### config.mk
export PLATFORM = asap7
export DESIGN_NAME = set_assoc_branch_target_buffer
export DESIGN_NICKNAME = d
export VERILOG_FILES = /design/src/rtl/set_assoc_branch_target_buffer.sv
export SDC_FILE = /design/constraint.sdc
export NUM_CORES = 2
export LEC_CHECK = 0
export ABC_AREA = 1
export BUFFER_PORTS_ARGS = -buffer_cell BUFx2_ASAP7_75t_R
export CORE_ASPECT_RATIO = 1.75
export CORE_MARGIN = 1
export CORE_UTILIZATION = 45
export CORNER = WC
export DETAILED_ROUTE_END_ITERATION = 8
export SLEW_MARGIN = 10
export SYNTH_ARGS = -nofsm -noshare
export SYNTH_HDL_FRONTEND = slang
export SYNTH_SLANG_ARGS = --single-unit
### constraint.sdc
# times in ps, capacitances in fF
create_clock -name btb_clk -period 13880 [get_ports btb_clk]
set_input_delay 1388 -clock btb_clk [delete_from_list [all_inputs] [get_ports btb_clk]]
set_output_delay 1388 -clock btb_clk [all_outputs]
set_load 3 [all_outputs]
### src/rtl/set_assoc_branch_target_buffer.sv
// N-way set-associative branch target buffer: zero-latency lookup, saturating
// direction counters, true-LRU replacement, synchronous flush and async reset.
module set_assoc_branch_target_buffer #(
    parameter int ADDR_W    = 32,
    parameter int SETS_LOG2 = 4,
    parameter int WAYS      = 2,
    parameter int CTR_W     = 2
) (
    input  logic              btb_clk,
    input  logic              btb_reset,
    input  logic              btb_flush,
    input  logic [ADDR_W-1:0] btb_pc,
    output logic              btb_hit,
    output logic              btb_valid_prediction,
    output logic [ADDR_W-1:0] btb_target,
    input  logic              btb_write,
    input  logic [ADDR_W-1:0] btb_new_pc,
    input  logic              btb_branch_taken,
    input  logic [ADDR_W-1:0] btb_data
);

    localparam int SETS  = 1 << SETS_LOG2;
    localparam int TAG_W = ADDR_W - SETS_LOG2 - 2;
    // A single-way table still keeps a 1-bit age field that is permanently 0.
    localparam int WAY_W = (WAYS > 1) ? $clog2(WAYS) : 1;
    localparam logic [WAY_W-1:0] AGE_OLDEST = WAY_W'(WAYS - 1);
    localparam logic [CTR_W-1:0] CTR_MAX    = {CTR_W{1'b1}};
    localparam logic [CTR_W-1:0] CTR_WEAK   = CTR_W'(32'd1 << (CTR_W - 1));

    logic              valid_r  [SETS][WAYS];
    logic [TAG_W-1:0]  tag_r    [SETS][WAYS];
    logic [ADDR_W-1:0] target_r [SETS][WAYS];
    logic [CTR_W-1:0]  ctr_r    [SETS][WAYS];
    logic [WAY_W-1:0]  age_r    [SETS][WAYS];

    logic [SETS_LOG2-1:0] rd_idx_s;
    logic [TAG_W-1:0]     rd_tag_s;
    logic                 rd_hit_s;
    logic [WAY_W-1:0]     rd_way_s;

    logic [SETS_LOG2-1:0] wr_idx_s;
    logic [TAG_W-1:0]     wr_tag_s;
    logic                 wr_hit_s;
    logic [WAY_W-1:0]     wr_hit_way_s;
    logic                 wr_inv_found_s;
    logic [WAY_W-1:0]     wr_inv_way_s;
    logic [WAY_W-1:0]     wr_victim_s;
    logic [WAY_W-1:0]     wr_way_s;
    logic                 wr_touch_s;
    logic [CTR_W-1:0]     ctr_old_s;
    logic [CTR_W-1:0]     ctr_next_s;
    logic [ADDR_W-1:0]    target_next_s;
    logic [WAY_W-1:0]     age_next_s [WAYS];

    assign rd_idx_s = btb_pc[SETS_LOG2+1:2];
    assign rd_tag_s = btb_pc[ADDR_W-1:SETS_LOG2+2];
    assign wr_idx_s = btb_new_pc[SETS_LOG2+1:2];
    assign wr_tag_s = btb_new_pc[ADDR_W-1:SETS_LOG2+2];

    // Lookup tag match; scanning downwards lets the lowest matching way win.
    always_comb begin
        rd_hit_s = 1'b0;
        rd_way_s = '0;
        for (int w = WAYS - 1; w >= 0; w--) begin
            if (valid_r[rd_idx_s][w] && (tag_r[rd_idx_s][w] == rd_tag_s)) begin
                rd_hit_s = 1'b1;
                rd_way_s = WAY_W'(w);
            end else begin
                rd_hit_s = rd_hit_s;
            end
        end
    end

    assign btb_hit              = rd_hit_s;
    assign btb_valid_prediction = rd_hit_s & ctr_r[rd_idx_s][rd_way_s][CTR_W-1];
    assign btb_target           = rd_hit_s ? target_r[rd_idx_s][rd_way_s] : {ADDR_W{1'b0}};

    // Update-side hit, lowest invalid way, and LRU victim of the written set.
    always_comb begin
        wr_hit_s       = 1'b0;
        wr_hit_way_s   = '0;
        wr_inv_found_s = 1'b0;
        wr_inv_way_s   = '0;
        wr_victim_s    = '0;
        for (int w = WAYS - 1; w >= 0; w--) begin
            if (valid_r[wr_idx_s][w] && (tag_r[wr_idx_s][w] == wr_tag_s)) begin
                wr_hit_s     = 1'b1;
                wr_hit_way_s = WAY_W'(w);
            end else begin
                wr_hit_s = wr_hit_s;
            end
            if (!valid_r[wr_idx_s][w]) begin
                wr_inv_found_s = 1'b1;
                wr_inv_way_s   = WAY_W'(w);
            end else begin
                wr_inv_found_s = wr_inv_found_s;
            end
            if (age_r[wr_idx_s][w] == AGE_OLDEST) begin
                wr_victim_s = WAY_W'(w);
            end else begin
                wr_victim_s = wr_victim_s;
            end
        end
    end

    // Choose the written way and compute its next counter, target and set ages.
    always_comb begin
        wr_touch_s = btb_write & (wr_hit_s | btb_branch_taken);
        if (wr_hit_s) begin
            wr_way_s = wr_hit_way_s;
        end else if (wr_inv_found_s) begin
            wr_way_s = wr_inv_way_s;
        end else begin
            wr_way_s = wr_victim_s;
        end
        ctr_old_s = ctr_r[wr_idx_s][wr_way_s];
        if (!wr_hit_s) begin
            ctr_next_s = CTR_WEAK;
        end else if (btb_branch_taken) begin
            ctr_next_s = (ctr_old_s == CTR_MAX) ? ctr_old_s : ctr_old_s + CTR_W'(1);
        end else begin
            ctr_next_s = (ctr_old_s == {CTR_W{1'b0}}) ? ctr_old_s : ctr_old_s - CTR_W'(1);
        end
        target_next_s = btb_branch_taken ? btb_data : target_r[wr_idx_s][wr_way_s];
        for (int v = 0; v < WAYS; v++) begin
            if (WAY_W'(v) == wr_way_s) begin
                age_next_s[v] = '0;
            end else if (age_r[wr_idx_s][v] < age_r[wr_idx_s][wr_way_s]) begin
                age_next_s[v] = age_r[wr_idx_s][v] + WAY_W'(1);
            end else begin
                age_next_s[v] = age_r[wr_idx_s][v];
            end
        end
    end

    // Table state: async reset, flush beats write, then resolved-branch update.
    always_ff @(posedge btb_clk or posedge btb_reset) begin
        if (btb_reset) begin
            for (int s = 0; s < SETS; s++) begin
                for (int w = 0; w < WAYS; w++) begin
                    valid_r[s][w]  <= 1'b0;
                    tag_r[s][w]    <= '0;
                    target_r[s][w] <= '0;
                    ctr_r[s][w]    <= '0;
                    age_r[s][w]    <= WAY_W'(w);
                end
            end
        end else if (btb_flush) begin
            for (int s = 0; s < SETS; s++) begin
                for (int w = 0; w < WAYS; w++) begin
                    valid_r[s][w]  <= 1'b0;
                    tag_r[s][w]    <= '0;
                    target_r[s][w] <= '0;
                    ctr_r[s][w]    <= '0;
                    age_r[s][w]    <= WAY_W'(w);
                end
            end
        end else if (wr_touch_s) begin
            valid_r[wr_idx_s][wr_way_s]  <= 1'b1;
            tag_r[wr_idx_s][wr_way_s]    <= wr_tag_s;
            target_r[wr_idx_s][wr_way_s] <= target_next_s;
            ctr_r[wr_idx_s][wr_way_s]    <= ctr_next_s;
            for (int v = 0; v < WAYS; v++) begin
                age_r[wr_idx_s][v] <= age_next_s[v];
            end
        end
    end

endmodule

* Yosys cells after proc, flatten, opt, wreduce, memory -nomap -nowiden
Cells that the tools add are included.
** Word-level totals
- Output and inout port bits :: 34
- Word-level logic and storage cells :: 293
- Register bits after elaboration :: 1984
- Input bits :: 101
** Cells by class
- Multiplexer cells :: 100
- Bitwise logic cells :: 8
- Equal/unequal tests :: 5
- Add/subtract/negate cells :: 4
- Magnitude comparators :: 8
- Reductions and logical operators :: 8
** Operators with widths (count)
- 1024-bit 2-to-1 mux :: 2
- 832-bit 2-to-1 mux :: 2
- 1024-bit bitwise mux :: 1
- 832-bit bitwise mux :: 1
- 64-bit binary-select mux with 4-bit select :: 2
- 64-bit 2-to-1 mux :: 7
- 52-bit binary-select mux with 4-bit select :: 2
- 32-bit 2-to-1 mux :: 13
- 52-bit 2-to-1 mux :: 5
- 64-bit demux with 4-bit select :: 1
- 52-bit demux with 4-bit select :: 1
- 26-bit == test :: 4
- 32-bit bitwise mux :: 2
- 64-bit bitwise mux :: 1
- 2-bit 2-to-1 mux :: 19
- 4-bit binary-select mux with 4-bit select :: 2
- 32-bit demux with 1-bit select :: 1
- 32-bit OR :: 1
- 26-bit demux with 1-bit select :: 1
- 26-bit 2-to-1 mux :: 1
- 2-bit binary-select mux with 4-bit select :: 3
- 2-bit demux with 4-bit select :: 3
- 1-bit 2-to-1 mux :: 22
- 4-bit 2-to-1 mux :: 5
- other kinds (19) :: 31

* Logic depth before layout (Yosys ltp)
- Word-level depth :: 20
- Mapped depth :: 26
- Mapped depth without buffers :: 20

* Worst setup path after synthesis
Ideal clock, no wire load.
- Path type :: input to output
- Start :: input port btb_pc[2]
- End :: output port btb_target[10]
- Setup slack :: 10457.4 ps
- Stages :: 18
- Arrival :: 2034.6 ps
- Buffers on the path :: 5
- Required time :: 12492.0 ps
- Path through :: BUFx2 > INVx1 > BUFx2 > BUFx2 > BUFx2 > AO21x1 > AO21x1 > NAND2x1 > AOI21x1 > NOR2x1 > AO21x1 > NOR3x1 > NAND2x1 > NOR2x1 > NAND2x1 > NAND2x1 > BUFx2 > OAI21x1
** On the way
- Longest elaborated chain between the ends :: 13
- Elaborated cells on any way between the ends :: 22
- Classes of those cells :: 2 x eq/ne; 16 x mux; 2 x bitwise; 2 x reduce/logical
** RTL lines
- from (decl) :: RTL line 12 : input logic [ADDR_W-1:0] btb_pc,
- 4-bit NOT with 5-bit output (implied by the code) * :: RTL line 65, 76
- 52-bit binary-select mux with 4-bit select :: RTL line 65 : if (valid_r[rd_idx_s][w] && (tag_r[rd_idx_s][w] == rd_tag_s)) begin
- 52-bit 2-to-1 mux (implied by the code) (2 in a row) :: RTL line 65
- 26-bit == test :: RTL line 65
- 1-bit logical AND :: RTL line 65
- 1-bit 2-to-1 mux (2 in a row) :: RTL line 65
- 1-bit NOT with 2-bit output (implied by the code) :: RTL line 76 : assign btb_target = rd_hit_s ? target_r[rd_idx_s][rd_way_s] : {ADDR_W{1'b0}};
- 32-bit 2-to-1 mux (implied by the code) (3 in a row) :: RTL line 76
- 32-bit 2-to-1 mux * :: RTL line 76
- to (decl) :: RTL line 15 : output logic [ADDR_W-1:0] btb_target,
Every way passes the cells marked *; elsewhere a longest branch is shown, timed or not. The select of a mux whose other input is x is not followed.

* Worst setup path in the final report
- Start :: input port btb_pc[2]
- End :: output port btb_target[8]
Same word-level chain as after synthesis.

==> flow_summary.yaml <==
global_routing:
  grt_pass1_vias: 145000
  grt_usage_pct: 18.2
  grt_max_degree: 82
  overflow: 0
  grt_pass1_wl_microns: 106000
cts:
  cts_resized: 0
  cts_setup_buffers: 0
  h-tree-depth: 3
  cts_buffer_depth: 3
  cts_sinks: 1984
  clk_latency_ps: 183
  clkTransAtPathRegs_ps: 25
  cts_made_buffers: 106
  cts.hold.buffers_added: 0
  cts_tree: "built"
  cts_root_buf: "BUFx24"
logic_synthesis:
  synth.most_common_cell: "OAI21x1"
  synth_cell_type_count: 43
  synthAdderAreaFrac_pct: 0
  async_flop_share_pct: 100
  synth-simple-area-share_pct: 11.1
  yosysTopAreaCellShare_pct: 35.6
  synth_compound_area_share_pct: 42.2
  synthXorXnorAreaFrac_pct: 0.289
  synth_common_cells: "4265 x OAI21x1, 2179 x INVx1, 2176 x AO21x1"
  synth_flop_cell: "DFFASRHQNx1"
  ys_ff_latch: 1984
  synth_comb_area_leader: "compound AO/OA/AOI/OAI gates"
  synthCells: 16400
  yosys-top-cells-area: "DFFASRHQNx1 36%, OAI21x1 24%, AO21x1 9.0%"
  avgSynthCellArea_sq_um: 0.129
  yosysWarnings: 1
  synth.cell_area_sq_mm: 0.00211
  synth_seq_area_share_pct: 35.6
  yosysTopAreaCell: "DFFASRHQNx1"
drt:
  drc: 0
  wl_microns: 78000
  vias_per_cell: 9.32
  drt_pass1_iterations: 6
  drtIter0Drc: 3765
  wl_per_cell_microns: 4.19
  top_layer: "M7"
  antenna_left: 0
  num_vias: 174000
  dr_wl_m4_microns: 9690
  drt-m2-wl_microns: 22000
  m3_length_microns: 42600
floorplan:
  die_h_microns: 92.6
  io_pins: 135
  rows: 335
  fp.coreArea_sq_mm: 0.00468
  initial_core_util_pct: 45.1
  die_width_microns: 53.8
  die_area_sq_mm: 0.00498
placed_design:
  place.gp.congestion: 0.642
  dpl_cell_area_sq_mm: 0.00216
  dp.final_hpwl_microns: 49300
  io_buffers: 130
  place_ws_ps: 9791
setup_path:
  critPathKind: "in -> out"
  critPathMaxFanout: 72
  worstReg2RegEnd: "tag_r[642]"
  r2r_setup_slack_ps: 12406
  critPathArrivalTime_ps: 2783
  crit_path_end_kind: "output pin"
  crit_path_start_kind: "input port"
  r2r_start: "tag_r[569]"
  critPathLaunch: "btb_pc[2]"
  r2r_cells: 21
  required_ps: 12492
sta:
  fin_crit_ps: 4171
  clock_skew_ps: 28.8
  max_slew_margin_pct: 0.444
  worst_pin_slew_ps: 319
  setup_viol: 0
  holdWs_ps: 80.7
  finalSetupTns_ps: 0
  final-max-slew-violation-count: 0
  rsz0062_at_grt: "false"
  worst_slack_ps: 9709
  fmax_ghz: 0.240
  post-route-period-util_pct: 30.0
  final-hold-violation-count: 0
power:
  power-per-cell-area_mw_per_mm2: 126
  p_switching_uw: 97.7
  p_leak_nw: 23300
  sequentialPowerShare_pct: 27.9
  clock_power_share_pct: 44.7
  combPwrFrac_pct: 27.4
  p_sw_share_pct: 34.9
  intPower_uw: 159
  ir_worst_vdd_uv: 116
run:
  drv_cap: 0
status:
  outcome: "finished, final reports clean"
final_layout:
  nNetsFinal: 17600
  area_growth_pct: 5.27
  drive_above_1_share_pct: 7.93
  fin_area_sq_mm: 0.00222
  nFillCells: 25400
  num_antenna_cells: 0
min_path:
  hp-class: "reg -> reg"
  min_from: "age_r[3]"
  worstHoldPathCells: 1
  timing.hold.worst_endpoint: "age_r[3]"
[metal layers]
metal,vias up,track usage (%)
M1,55300,-
M2,101000,36.5
M3,15400,42.3
M4,1439,3.45
M5,19,5.25
M6,4,0.0149
M7,-,0.0571
[registers in the layout, indices dropped and copies added (netlist names)]
signal,flops
age_r,32
tag_r,832
target_r,1024
valid_r,32
ctr_r,64
[cell usage in the layout, fill, tap and decap left out, types with 55 or more instances in the layout]
| cell | n |
|---|---|
| BUFx24 | 108 |
| BUFx2 | 319 |
| BUFx5 | 193 |
| AO221x1 | 307 |
| NOR2x1 | 847 |
| INVx1 | 2160 |
| TIEHIx1 | 1984 |
| NOR3x1 | 55 |
| DFFASRHQNx1 | 1984 |
| AND3x1 | 122 |
| NAND3x1 | 93 |
| AND2x2 | 119 |
| OA21x2 | 201 |
| OAI21x1 | 4265 |
| NAND2x1 | 1139 |
| AOI21x1 | 465 |
| AO22x1 | 361 |
| BUFx3 | 143 |
| AOI22x1 | 58 |
| AO32x1 | 69 |
| OAI22x1 | 89 |
| AO21x1 | 2150 |
[stage by stage]
step                std cells  util, %  total power [mW]
floorplan               18400        -             0.145
global placement        18400     46.1             0.155
detailed placement      18400     46.1             0.155
CTS                     18600     47.5             0.278
global route            18600     47.5             0.284
finish                  18600     47.5             0.280
[worst max-delay path: stages]
cell and delay [ps]:
BUFx8 43, INVx4 80, BUFx5 90, BUFx5 153, BUFx5 145, AO21x1 52
AO21x1 25, AO21x1 31, AO21x1 32, NAND2x1 40, OA22x2 54, NAND2x1 22
NOR3x1 23, NAND2x1 21, NOR2x1 57, BUFx5 84, BUFx2 98, NAND3x1 64
OAI21x1 57, BUFx2 60
[worst max-delay path by stage]
stage / endpoint / slack (ps)
after floorplan: age_r[0] / 465
after global placement: btb_target[8] / 9794
after detailed placement: btb_target[8] / 9791
after CTS: btb_target[8] / 9790
after global routing: btb_target[8] / 9722
final: btb_target[8] / 9709
[power by group through the flow]
| stage | Clock, mW | Sequential (mW) | Combinational, mW |
|---|---|---|---|
| after CTS | 0.125 | 0.0781 | 0.0752 |
| final | 0.125 | 0.0781 | 0.0767 |
| after floorplan | 0 | 0.0801 | 0.0646 |
| after global routing | 0.128 | 0.0781 | 0.0778 |
| after detailed placement | 0 | 0.0799 | 0.0752 |
| after global placement | 0 | 0.0799 | 0.0751 |
[cells by family after synthesis]
group / after synthesis
xor+xnor: 38
compound gates: 8026
other cells: 1
buf+inv: 3837
flops: 1984
simple gates: 2502
[cell type report]
cell class	instances	area (sq um)	area share, %
clock buffers	160	56.0	2.52
inverters	2185	97.1	4.37
clock inverters	37	5.34	0.240
tie cells	1984	86.8	3.91
flip-flops and latches	1984	752	33.9
well taps	1007	29.4	1.32
multi-input cells	10600	1130	50.9
repair buffers	692	65.0	2.93
(Power assumes the default switching activity.)
